File: src/rtl/mul_ctrl.sv
// -----------------------------------------------------------------------------
// mul_ctrl
//   Arbitration and sequencing wrapper around a 4x4 multi-cycle multiplier.
//   Two requesters share one multiplier. Arbitration is round-robin. The
//   winner's operands are captured and held for the three edges the
//   multiplier needs. The 8-bit product is returned with a one-cycle done
//   pulse to the requester that owns the operation.
//
//   The multiplier datapath (stages p0 -> p1 -> p) is kept in this file. It
//   has no valid or hold logic and no reset, as the original multiplier does.
//
// Ports
//   clk            single clock, rising edge
//   rst_n          asynchronous active-low reset
//   req0/req1      level requests
//   a0,b0 / a1,b1  4-bit operands, sampled on the grant edge
//   gnt0/gnt1      one-cycle grant pulse (registered)
//   done0/done1    one-cycle result-valid pulse (registered)
//   p_out          product of the last completed operation, held between completions
//   busy           high whenever the controller is not idle
// -----------------------------------------------------------------------------
module mul_ctrl (
  input  logic       clk,
  input  logic       rst_n,
  input  logic       req0,
  input  logic [3:0] a0,
  input  logic [3:0] b0,
  input  logic       req1,
  input  logic [3:0] a1,
  input  logic [3:0] b1,
  output logic       gnt0,
  output logic       gnt1,
  output logic       done0,
  output logic       done1,
  output logic [7:0] p_out,
  output logic       busy
);

  typedef enum logic [1:0] {
    S_IDLE = 2'd0,
    S_RUN  = 2'd1,
    S_CAP  = 2'd2
  } state_t;

  state_t     r_state;
  logic [3:0] r_a;
  logic [3:0] r_b;
  logic       r_owner;
  logic       r_last;
  logic [1:0] r_cnt;
  logic       r_gnt0;
  logic       r_gnt1;
  logic       r_done0;
  logic       r_done1;
  logic [7:0] r_p_out;

  // Multiplier pipeline registers
  logic [7:0] r_p0;
  logic [7:0] r_p1;
  logic [7:0] r_p;

  logic       w_any_req;
  logic       w_win;
  logic [7:0] w_pp_lo;
  logic [7:0] w_pp_hi;

  // On a tie the requester that did not win last time goes first.
  assign w_any_req = req0 | req1;
  assign w_win     = (req0 & req1) ? ~r_last : req1;

  // Partial products: low operand bits b[1:0], then high bits b[3:2] weighted by 4.
  assign w_pp_lo = {4'b0000, r_a} * {6'b000000, r_b[1:0]};
  assign w_pp_hi = ({4'b0000, r_a} * {6'b000000, r_b[3:2]}) << 2;

  // NOTE: these datapath registers are deliberately left without a reset. The
  // three edges during which r_a/r_b are held rewrite all of them before r_p is
  // read in CAP, so stale contents never reach p_out.
  always_ff @(posedge clk) begin
    r_p0 <= w_pp_lo;
    r_p1 <= r_p0 + w_pp_hi;
    r_p  <= r_p1;
  end

  // NOTE: all state uses non-blocking assignments. Every register then updates
  // from values sampled at the same edge, whatever the order of the statements.
  always_ff @(posedge clk or negedge rst_n) begin
    if (!rst_n) begin
      r_state <= S_IDLE;
      r_a     <= 4'd0;
      r_b     <= 4'd0;
      r_owner <= 1'b0;
      r_last  <= 1'b1;
      r_cnt   <= 2'd0;
      r_gnt0  <= 1'b0;
      r_gnt1  <= 1'b0;
      r_done0 <= 1'b0;
      r_done1 <= 1'b0;
      r_p_out <= 8'h00;
    end else begin
      // NOTE: the pulses default low on every edge. A state only raises the
      // pulse it needs, so every pulse lasts exactly one cycle.
      r_gnt0  <= 1'b0;
      r_gnt1  <= 1'b0;
      r_done0 <= 1'b0;
      r_done1 <= 1'b0;
      case (r_state)
        S_IDLE: begin
          if (w_any_req) begin
            r_a     <= w_win ? a1 : a0;
            r_b     <= w_win ? b1 : b0;
            r_owner <= w_win;
            r_last  <= w_win;
            r_cnt   <= 2'd0;
            r_gnt0  <= ~w_win;
            r_gnt1  <= w_win;
            r_state <= S_RUN;
          end
        end
        S_RUN: begin
          // r_a/r_b are held here while the multiplier stages fill.
          r_cnt <= r_cnt + 2'd1;
          if (r_cnt == 2'd2) begin
            r_state <= S_CAP;
          end
        end
        S_CAP: begin
          r_p_out <= r_p;
          r_done0 <= ~r_owner;
          r_done1 <= r_owner;
          r_state <= S_IDLE;
        end
        default: begin
          r_state <= S_IDLE;
        end
      endcase
    end
  end

  assign gnt0  = r_gnt0;
  assign gnt1  = r_gnt1;
  assign done0 = r_done0;
  assign done1 = r_done1;
  assign p_out = r_p_out;
  assign busy  = (r_state != S_IDLE);

endmodule

File: config.mk
export PLATFORM = ihp-sg13g2
export DESIGN_NAME = mul_ctrl
export DESIGN_NICKNAME = d
export VERILOG_FILES = /design/src/rtl/mul_ctrl.sv
export SDC_FILE = /design/constraint.sdc
export NUM_CORES = 1
export LEC_CHECK = 0
export BUFFER_PORTS_ARGS = -buffer_cell sg13g2_buf_2
export CAP_MARGIN = 0
export CORE_MARGIN = 20
export CORE_UTILIZATION = 45
export CTS_BUF_LIST = sg13g2_buf_4 sg13g2_buf_8 sg13g2_buf_16
export CTS_CLUSTER_DIAMETER = 60
export DETAILED_ROUTE_END_ITERATION = 8
export PLACE_DENSITY = 0.7
export SYNTH_ARGS = -nofsm -noshare
export SYNTH_HDL_FRONTEND = slang
export SYNTH_SLANG_ARGS = --single-unit
File: constraint.sdc
create_clock -name clk -period 1.1 [get_ports clk]
set_clock_uncertainty 0.15 [all_clocks]
set_input_delay 0 -clock clk [delete_from_list [all_inputs] [get_ports clk]]
set_output_delay 0 -clock clk [all_outputs]
set_load 0.1 [all_outputs]
; ---- Yosys cells after proc, flatten, opt, wreduce, memory -nomap -nowiden
; Cells that the tools add are included.
[word_totals]
wordCells = 48
regBits = 48
out_inout_bits = 13
[classes]
addsub = 2
eq_ne = 5
multipliers = 2
mux = 14
bitwise = 5
n_reduce_logical = 6
[ops]
columns = cell, count
row1 = multiplier 4 x 2 -> 6 bit, 2
row2 = adder 6 x 8 -> 8 bit, 1
row3 = 2-to-1 mux 4 bit, 2
row4 = case mux 2 bit (2 select lines), 2
row5 = 2-to-1 mux 1 bit, 7
row6 = 2-to-1 mux 2 bit, 3
row7 = AND reduction 2 bit, 3
row8 = "equality test 2 bit, second input constant", 2
row9 = "inequality test 2 bit, second input constant", 2
row10 = nonzero test 2 bit, 2
row11 = NOT 1 bit, 3
row12 = "adder 2 x 1 -> 2 bit, second input constant", 1
row13 = "equality test 2 x 1 -> 1 bit, second input constant", 1
row14 = zero test 2 bit, 1
row15 = AND 1 bit, 1
row16 = OR 1 bit, 1

; ---- Logic depth before layout (Yosys ltp)
; Gate-level depths: netlist of the first run.
[logic_depth]
depth_word = 5
ltp_mapped = 7

; ---- Worst setup path after synthesis of the first run
; Ideal clock, no wire load.
[synth_timing]
path_kind = flip-flop to flip-flop
start = register r_state[0]
end = register r_a[2]
stages_incl_launch_ff = 6
setup_time_ns = 0.122
period_less_slack_ns = 1.383
arrival_time_ns = 1.111
path_slack_ns = -0.283
path_cell_list = dfrbpq_1 or2_1 or2_1 buf_2 buf_2 mux2_1
[synth_between]
elab_chain_cells = 2
[synth_lines]
columns = item, line_no
row1 = start: declaration, 45  ; state_t r_state;
row2 = start signal: assignment, 88  ; r_state <= S_IDLE;
row3 = start signal: assignment, 116  ; r_state <= S_RUN;
row4 = start signal: assignment, 123  ; r_state <= S_CAP;
row5 = zero test 2 bit, 106  ; case (r_state)
row6 = AND reduction 2 bit (no source line), --
row7 = end signal: assignment, 109  ; r_a <= w_win ? a1 : a0;
row8 = end: declaration, 46  ; logic [3:0] r_a;
; No other way between the ends.
; A chain may end at the register's enable or synchronous reset.

; ---- Final worst setup path of the first run
[layout_timing]
start = register r_a[1]
end = register r_p1[7]
[layout_between]
elab_chain_cells = 2
[layout_lines]
columns = item, line_no
row1 = multiplier 4 x 2 -> 6 bit, 73  ; assign w_pp_hi = ({4'b0000, r_a} * {6'b000000, r_b[3:2]}) << 2;
row2 = adder 6 x 8 -> 8 bit, 80  ; r_p1 <= r_p0 + w_pp_hi;
row3 = end signal: assignment, 80
row4 = end: declaration, 59  ; logic [7:0] r_p1;
; No other way between the ends.

==> run_summary.xml, run 1 <==
<?xml version="1.0" encoding="UTF-8"?>
<metrics>
  <group name="outcome">
    <metric name="status" unit="">complete, but fails checks</metric>
    <metric name="violated_checks" unit="">setup timing</metric>
  </group>
  <group name="yosys">
    <metric name="postSynthCellCount" unit="">181</metric>
    <metric name="synth.largest_area_cell" unit="">sg13g2_dfrbpq_1</metric>
    <metric name="synth_top_cells_by_area" unit="">sg13g2_dfrbpq_1, sg13g2_mux2_1, sg13g2_o21ai_1</metric>
    <metric name="synth_cell_type_count" unit="">31</metric>
    <metric name="synthesis.area" unit="sq um">3920</metric>
    <metric name="synthesis.yosys.warnings" unit="">1</metric>
    <metric name="synth.ff_latch_count" unit="">48</metric>
    <metric name="ys_seq_area_share" unit="%">60.1</metric>
    <metric name="top_reg_cell_synth" unit="">sg13g2_dfrbpq_1</metric>
    <metric name="syn-mean-instance-area" unit="sq um">21.6</metric>
    <metric name="post-synth-top-area-fraction" unit="%">60.1</metric>
  </group>
  <group name="setup_path">
    <metric name="critical-path-slowest-cell" unit="">sg13g2_dfrbpq_2</metric>
    <metric name="crit_path_end_kind" unit="">register</metric>
    <metric name="critical_path.cell_chain" unit="">nand3b_1 &gt; a22oi_1 &gt; nand2_1 &gt; a21oi_2 &gt; o21ai_1 &gt; a21o_1</metric>
    <metric name="criticalPathCategory" unit="">reg -&gt; reg</metric>
    <metric name="worst-endpoint-required" unit="ns">1.07</metric>
    <metric name="critical_path.max_stage_delay" unit="ns">0.23</metric>
    <metric name="cp_num_buf_inv" unit="">0</metric>
    <metric name="critical_path.startpoint" unit="">r_a[1]</metric>
    <metric name="r2r_start" unit="">r_a[1]</metric>
    <metric name="cp.arrival" unit="ns">1.12</metric>
    <metric name="start_kind" unit="">register</metric>
    <metric name="timing.critical_path.max_delay_family" unit="">compound AO/OA/AOI/OAI gates</metric>
    <metric name="cp_max_fo" unit="">8</metric>
  </group>
  <group name="detailed_routing">
    <metric name="top_layer" unit="">Metal4</metric>
    <metric name="route.layer.metal2.wl" unit="microns">3220</metric>
    <metric name="dr_wl_metal4" unit="microns">123</metric>
    <metric name="remaining_antenna_violation_count" unit="">0</metric>
    <metric name="routed_wl" unit="microns">5740</metric>
    <metric name="drc_errors" unit="">0</metric>
    <metric name="via_per_inst" unit="">5.13</metric>
    <metric name="drt_first_iter_violations" unit="">56</metric>
    <metric name="via_count" unit="">1492</metric>
    <metric name="dr_wl_metal3" unit="microns">2400</metric>
    <metric name="wl_per_cell" unit="microns">19.7</metric>
    <metric name="detailed_routing_iteration_count_for_the_pre_antenna_repair_pass" unit="">4</metric>
  </group>
  <group name="grt">
    <metric name="grt_pass1_vias" unit="">1533</metric>
    <metric name="gr-total-overflow" unit="">0</metric>
    <metric name="grt_start_max_net_pins" unit="">9</metric>
    <metric name="first_pass_grt_wire_length" unit="microns">8930</metric>
    <metric name="grt_util_all_layers" unit="%">4.58</metric>
    <metric name="antenna_found_initial" unit="">0</metric>
  </group>
  <group name="sta">
    <metric name="grt_setup_unrepaired" unit="">yes</metric>
    <metric name="max_slew_margin_vs_limit" unit="%">91.3</metric>
    <metric name="maxClockFrequency" unit="MHz">869</metric>
    <metric name="finalCriticalPeriod" unit="ns">1.15</metric>
    <metric name="timing_worst_slew_pin_value" unit="ns">0.218</metric>
    <metric name="final-max-slew-violation-count" unit="">0</metric>
    <metric name="final_period_utilization" unit="%">105</metric>
    <metric name="drv_fanout" unit="">0</metric>
    <metric name="hold_violations" unit="">0</metric>
    <metric name="setup_tns" unit="ns">-0.144</metric>
    <metric name="finalWorstSetupSlack" unit="ns">-0.0509</metric>
    <metric name="timing.final.setup_violations" unit="">3</metric>
  </group>
  <group name="clock_network">
    <metric name="cts_inserted_buffers" unit="">9</metric>
    <metric name="cts_tree" unit="">built</metric>
    <metric name="root_buffer" unit="">sg13g2_buf_4</metric>
    <metric name="clockBufferDepth" unit="">2</metric>
    <metric name="htreeDepth" unit="">3</metric>
    <metric name="postCtsSetupRepairBufs" unit="">0</metric>
    <metric name="cts.sinks" unit="">48</metric>
    <metric name="insertion_delay" unit="ns">0.23</metric>
    <metric name="clk_pin_slew_worst_paths" unit="ns">0.04</metric>
  </group>
  <group name="finish">
    <metric name="finalCoreUtilization" unit="%">61.5</metric>
    <metric name="finalNonFillerCells" unit="">291</metric>
    <metric name="relative_area_change_from_synthesis_to_final_layout" unit="%">27.1</metric>
    <metric name="final_nets" unit="">307</metric>
    <metric name="fillCellCount" unit="">395</metric>
    <metric name="final_layout_size_suffix_gt1_share" unit="%">22.0</metric>
    <metric name="antenna-diode-count" unit="">0</metric>
  </group>
  <group name="power_and_ir_drop">
    <metric name="static_power_due_to_leakage" unit="nW">231</metric>
    <metric name="ir_drop" unit="mV">39.1</metric>
    <metric name="power.density" unit="nW/um^2">1390</metric>
  </group>
  <group name="die">
    <metric name="dieArea" unit="sq um">17800</metric>
    <metric name="core_region_area" unit="sq um">8100</metric>
    <metric name="placementRows" unit="">23</metric>
    <metric name="effective_utilization_at_floorplan" unit="%">48.4</metric>
    <metric name="chipWidth" unit="microns">133</metric>
    <metric name="floorplan.die.height" unit="microns">133</metric>
    <metric name="ioPinCount" unit="">33</metric>
    <metric name="well_tap_count" unit="">0</metric>
  </group>
  <group name="min_path">
    <metric name="worstHoldPathType" unit="">reg -&gt; reg</metric>
    <metric name="min-delay-start" unit="">r_p1[6]</metric>
  </group>
  <group name="place">
    <metric name="detailedPlacementHpwl" unit="microns">4220</metric>
    <metric name="pre_cts_slack" unit="ns">-0.0363</metric>
    <metric name="io_buffers" unit="">32</metric>
    <metric name="place.detailed.instances" unit="">257</metric>
    <metric name="finalWeightedCongestion" unit="">0.524</metric>
  </group>
  <group name="run">
    <metric name="maxCapViolations" unit="">0</metric>
  </group>
</metrics>
-- logic make-up (layout without fill, tap and decap cells) --
family / after synthesis / count (layout) / share of synthesized area, %
xor gates and xnor gates: 8 / 8 / 2.97
AOI/OAI and AO/OA: 30 / 30 / 7.97
muxes: 21 / 21 / 9.78
and+or+nand+nor: 57 / 57 / 13.4
other: 1 / 22 / 0.185
buffers and inverters: 16 / 105 / 5.65
DFF: 48 / 48 / 60.1
-- flip-flops by register name (all words and copies together) (netlist names) --
register	flops
done0	1
done1	1
gnt0	1
gnt1	1
p_out	8
r_a	4
r_b	4
r_cnt	2
r_last	1
r_owner	1
r_p	8
r_p0	6
r_p1	8
r_state	2
-- per-layer routing --
metal | GRT usage, % | vias to the layer above
Metal1 | - | 852
Metal2 | 12.3 | 611
Metal3 | 6.79 | 29
Metal4 | 0 | 0
Metal5 | 0 | -
-- layout make-up --
type | count | area, sq um | share of cell area [%]
flip-flops and latches | 48 | 2360 | 47.5
multi-input cells | 116 | 1360 | 27.3
repair buffers | 85 | 905 | 18.2
tie cells | 22 | 160 | 3.21
clock buffers | 9 | 131 | 2.63
clock inverters | 6 | 32.7 | 0.656
inverters | 5 | 27.2 | 0.547
-- Yosys cell counts, drive strengths merged, types with 5 or more instances --
cell type / count
and2: 8
inv: 5
buf: 11
o21ai: 14
nand2: 14
nand3: 7
dfrbpq: 48
mux2: 21
a21o: 6
nor2: 5
a22oi: 6
xnor2: 5
-- path summary, 6_finish.rpt --
kind	to	slack [ns]	cells past startpoint
worst max-delay path	r_p1[7]	-0.05	6
worst min-delay path	r_p[6]	0.05	0
worst max register to register	r_p1[7]	-0.05	6
worst min register to register	r_p[6]	0.05	0
max in group asynchronous	p_out[6]	0.32	3
min in group asynchronous	r_last	0.20	2
-- timing repair --
| action | CTS | global route |
|---|---|---|
| cloned | 0 | 0 |
| resized for setup | 3 | 7 |
| pin swaps | 1 | 5 |
| endpoints found under the hold margin | 13 | 0 |
| hold buffers | 19 | 0 |
| setup endpoints to repair | 4 | 20 |
-- layout by cell type (no fill, tap or decap), types with 4 or more instances in the layout --
master,n
sg13g2_xnor2_1,5
sg13g2_nand2_1,14
sg13g2_nand3_1,7
sg13g2_a22oi_1,6
sg13g2_tiehi,22
sg13g2_dfrbpq_2,6
sg13g2_buf_1,27
sg13g2_a21o_1,5
sg13g2_dfrbpq_1,42
sg13g2_and2_1,7
sg13g2_and3_1,4
sg13g2_buf_4,12
sg13g2_buf_2,34
sg13g2_inv_1,11
sg13g2_nand2b_1,4
sg13g2_mux2_1,20
sg13g2_o21ai_1,14
sg13g2_dlygate4sd3_1,19
-- report_power, final --
group	internal, mW	switching, mW
sequential	3.45	0.287
combinational	1.09	1.42
clock	0.317	0.362
total	4.86	2.07
-- stage by stage --
| step | power (mW) | hold slack (ns) | instance area [sq um] |
|---|---|---|---|
| floorplan | 5.84 | -0.0530 | 4140 |
| global placement | 6.11 | 0.0347 | 4460 |
| detailed placement | 6.17 | 0.0342 | 4460 |
| CTS | 6.92 | 0.0471 | 4940 |
| global route | 7.29 | 0.0520 | 4980 |
| finish | 6.93 | 0.0461 | 4980 |
No activity file was read; power rests on OpenSTA's default activity.
==> run 2, diff against run 1 <==
--- a/config.mk
+++ b/config.mk
@@ -12,7 +12,7 @@
 export CTS_BUF_LIST = sg13g2_buf_4 sg13g2_buf_8 sg13g2_buf_16
 export CTS_CLUSTER_DIAMETER = 60
 export DETAILED_ROUTE_END_ITERATION = 8
-export PLACE_DENSITY = 0.7
+export PLACE_DENSITY = 0.77
 export SYNTH_ARGS = -nofsm -noshare
 export SYNTH_HDL_FRONTEND = slang
 export SYNTH_SLANG_ARGS = --single-unit
==> run_summary.xml, run 2 (same netlist as run 1, synthesis figures left out) <==
<?xml version="1.0" encoding="UTF-8"?>
<metrics>
  <group name="die">
    <metric name="effective_utilization_at_floorplan" unit="%">48.4</metric>
    <metric name="core_region_area" unit="sq um">8100</metric>
    <metric name="dieArea" unit="sq um">17800</metric>
    <metric name="floorplan.die.height" unit="microns">133</metric>
    <metric name="well_tap_count" unit="">0</metric>
    <metric name="ioPinCount" unit="">33</metric>
    <metric name="chipWidth" unit="microns">133</metric>
    <metric name="placementRows" unit="">23</metric>
  </group>
  <group name="clock_network">
    <metric name="cts_inserted_buffers" unit="">9</metric>
    <metric name="clockBufferDepth" unit="">2</metric>
    <metric name="cts.sinks" unit="">48</metric>
    <metric name="cts_tree" unit="">built</metric>
    <metric name="clk_pin_slew_worst_paths" unit="ns">0.05</metric>
    <metric name="insertion_delay" unit="ns">0.23</metric>
    <metric name="root_buffer" unit="">sg13g2_buf_4</metric>
    <metric name="htreeDepth" unit="">3</metric>
  </group>
  <group name="grt">
    <metric name="antenna_found_initial" unit="">0</metric>
    <metric name="grt_start_max_net_pins" unit="">9</metric>
    <metric name="gr-total-overflow" unit="">0</metric>
    <metric name="grt_util_all_layers" unit="%">4.84</metric>
    <metric name="grt_pass1_vias" unit="">1570</metric>
    <metric name="first_pass_grt_wire_length" unit="microns">9460</metric>
  </group>
  <group name="power_and_ir_drop">
    <metric name="power.share.clock" unit="%">9.7</metric>
    <metric name="power.sequential.fraction" unit="%">53.0</metric>
    <metric name="power.density" unit="nW/um^2">1410</metric>
    <metric name="static_power_due_to_leakage" unit="nW">231</metric>
    <metric name="switchingPower" unit="mW">2.14</metric>
    <metric name="cellInternalPower" unit="mW">4.94</metric>
    <metric name="power_frac_comb" unit="%">37.3</metric>
    <metric name="report.power.total" unit="mW">7.07</metric>
    <metric name="ir_drop" unit="mV">16.3</metric>
    <metric name="sw_frac_of_total" unit="%">30.2</metric>
  </group>
  <group name="place">
    <metric name="finalWeightedCongestion" unit="">0.530</metric>
    <metric name="io_buffers" unit="">32</metric>
    <metric name="instance_area_at_placement" unit="sq um">4420</metric>
    <metric name="pre_cts_slack" unit="ns">-0.0435</metric>
    <metric name="detailedPlacementHpwl" unit="microns">4430</metric>
  </group>
  <group name="sta">
    <metric name="max_slew_margin_vs_limit" unit="%">90.6</metric>
    <metric name="whs" unit="ns">0.0457</metric>
    <metric name="finalWorstSetupSlack" unit="ns">-0.0591</metric>
    <metric name="timing_worst_slew_pin_value" unit="ns">0.237</metric>
    <metric name="final-max-slew-violation-count" unit="">0</metric>
    <metric name="final_period_utilization" unit="%">105</metric>
    <metric name="drv_fanout" unit="">0</metric>
    <metric name="grt_setup_unrepaired" unit="">yes</metric>
    <metric name="setup_tns" unit="ns">-0.204</metric>
    <metric name="finalCriticalPeriod" unit="ns">1.16</metric>
    <metric name="timing.final.setup_violations" unit="">4</metric>
    <metric name="hold_violations" unit="">0</metric>
    <metric name="maxClockFrequency" unit="MHz">863</metric>
  </group>
  <group name="min_path">
    <metric name="worstHoldPathType" unit="">reg -&gt; reg</metric>
  </group>
  <group name="detailed_routing">
    <metric name="routed_wl" unit="microns">6220</metric>
    <metric name="route.layer.metal2.wl" unit="microns">3520</metric>
    <metric name="drt_first_iter_violations" unit="">91</metric>
    <metric name="dr_wl_metal4" unit="microns">149</metric>
    <metric name="remaining_antenna_violation_count" unit="">0</metric>
    <metric name="detailed_routing_iteration_count_for_the_pre_antenna_repair_pass" unit="">4</metric>
    <metric name="drc_errors" unit="">0</metric>
    <metric name="dr_wl_metal3" unit="microns">2550</metric>
    <metric name="wl_per_cell" unit="microns">21.1</metric>
    <metric name="via_per_inst" unit="">5.38</metric>
    <metric name="via_count" unit="">1586</metric>
  </group>
  <group name="setup_path">
    <metric name="cp_max_fo" unit="">7</metric>
    <metric name="cp.arrival" unit="ns">1.12</metric>
    <metric name="crit_top_cell" unit="">sg13g2_o21ai_1</metric>
    <metric name="start_kind" unit="">register</metric>
    <metric name="crit_path_end_kind" unit="">register</metric>
    <metric name="critical_path.cell_chain" unit="">buf_1 &gt; o21ai_1 &gt; and3_2 &gt; nor3_1 &gt; o21ai_1 &gt; a21o_1</metric>
    <metric name="critical-path-slowest-cell" unit="">sg13g2_dfrbpq_2</metric>
    <metric name="cp_num_buf_inv" unit="">1</metric>
    <metric name="worst-endpoint-required" unit="ns">1.06</metric>
    <metric name="criticalPathCategory" unit="">reg -&gt; reg</metric>
    <metric name="timing.critical_path.max_delay_family" unit="">compound AO/OA/AOI/OAI gates</metric>
    <metric name="critical_path.max_stage_delay" unit="ns">0.21</metric>
  </group>
  <group name="finish">
    <metric name="final_area" unit="sq um">5030</metric>
    <metric name="final_common_cell" unit="">sg13g2_dfrbpq_1</metric>
    <metric name="final_nets" unit="">311</metric>
    <metric name="antenna-diode-count" unit="">0</metric>
    <metric name="relative_area_change_from_synthesis_to_final_layout" unit="%">28.5</metric>
    <metric name="final_cell_mix" unit="">sg13g2_dfrbpq_1, sg13g2_buf_2, sg13g2_buf_1</metric>
    <metric name="final_layout_size_suffix_gt1_share" unit="%">24.1</metric>
  </group>
  <group name="outcome">
    <metric name="status" unit="">complete, but fails checks</metric>
    <metric name="violated_checks" unit="">setup timing</metric>
  </group>
  <group name="run">
    <metric name="maxCapViolations" unit="">0</metric>
  </group>
</metrics>
## run 2: path summary, 6_finish.rpt
check | cells past startpoint | slack (ns) | start | end
min in group asynchronous | 2 | 0.21 | rst_n | r_cnt[0]
setup reg to reg | 6 | -0.06 | r_a[1] | r_p1[7]
hold reg to reg | 0 | 0.05 | r_p1[7] | r_p[7]
hold / removal | 0 | 0.05 | r_p1[7] | r_p[7]
setup / recovery | 6 | -0.06 | r_a[1] | r_p1[7]
max in group asynchronous | 3 | 0.29 | rst_n | p_out[4]
## run 2: stage by stage
stage          cells  utilization (%)
6_report         295             62.1
5_1_grt          295             62.1
4_1_cts          290             60.9
3_5_place_dp     253             54.5
3_3_place_gp     253             54.5
2_1_floorplan    202                -
## run 2: what timing repair did
| action | CTS | global route |
|---|---|---|
| hold buffers | 19 | 0 |
| pin swaps | 7 | 16 |
| hold endpoints to repair | 14 | 0 |
| setup endpoints to repair | 3 | 12 |
| gates resized for setup | 3 | 14 |
| setup buffers | 3 | 5 |
## run 2: area by class of cell
class	instances	area, sq um
timing repair buffer	89	954
clock inverter	6	32.7
inverter	5	27.2
clock buffer	9	131
tie	22	160
fill	384	3060
multi-input combinational	116	1360
sequential	48	2360
## run 2: power by group through the flow
stage                     logic, mW  clock network, mW  registers [mW]
after floorplan                1.62                  0            4.22
after global placement         2.33                  0            3.73
after detailed placement       2.38                  0            3.77
after CTS                      2.50              0.710            3.74
after global routing           2.84              0.762            3.81
final                          2.64              0.684            3.75
## run 2: metal layers
layer	GRT usage, %	vias up	part of all wire (%)
Metal2	13.3	702	57
Metal4	0	0	2.4
Metal1	-	857	-
Metal5	0	-	0
Metal3	6.91	27	41
## run 2: worst reg2reg max path, stage delays in order, from the launching register on
cell and delay, ns:
sg13g2_dfrbpq_2 0.21, sg13g2_buf_1 0.08, sg13g2_o21ai_1 0.11, sg13g2_and3_2 0.18, sg13g2_nor3_1 0.05, sg13g2_o21ai_1 0.13, sg13g2_a21o_1 0.13
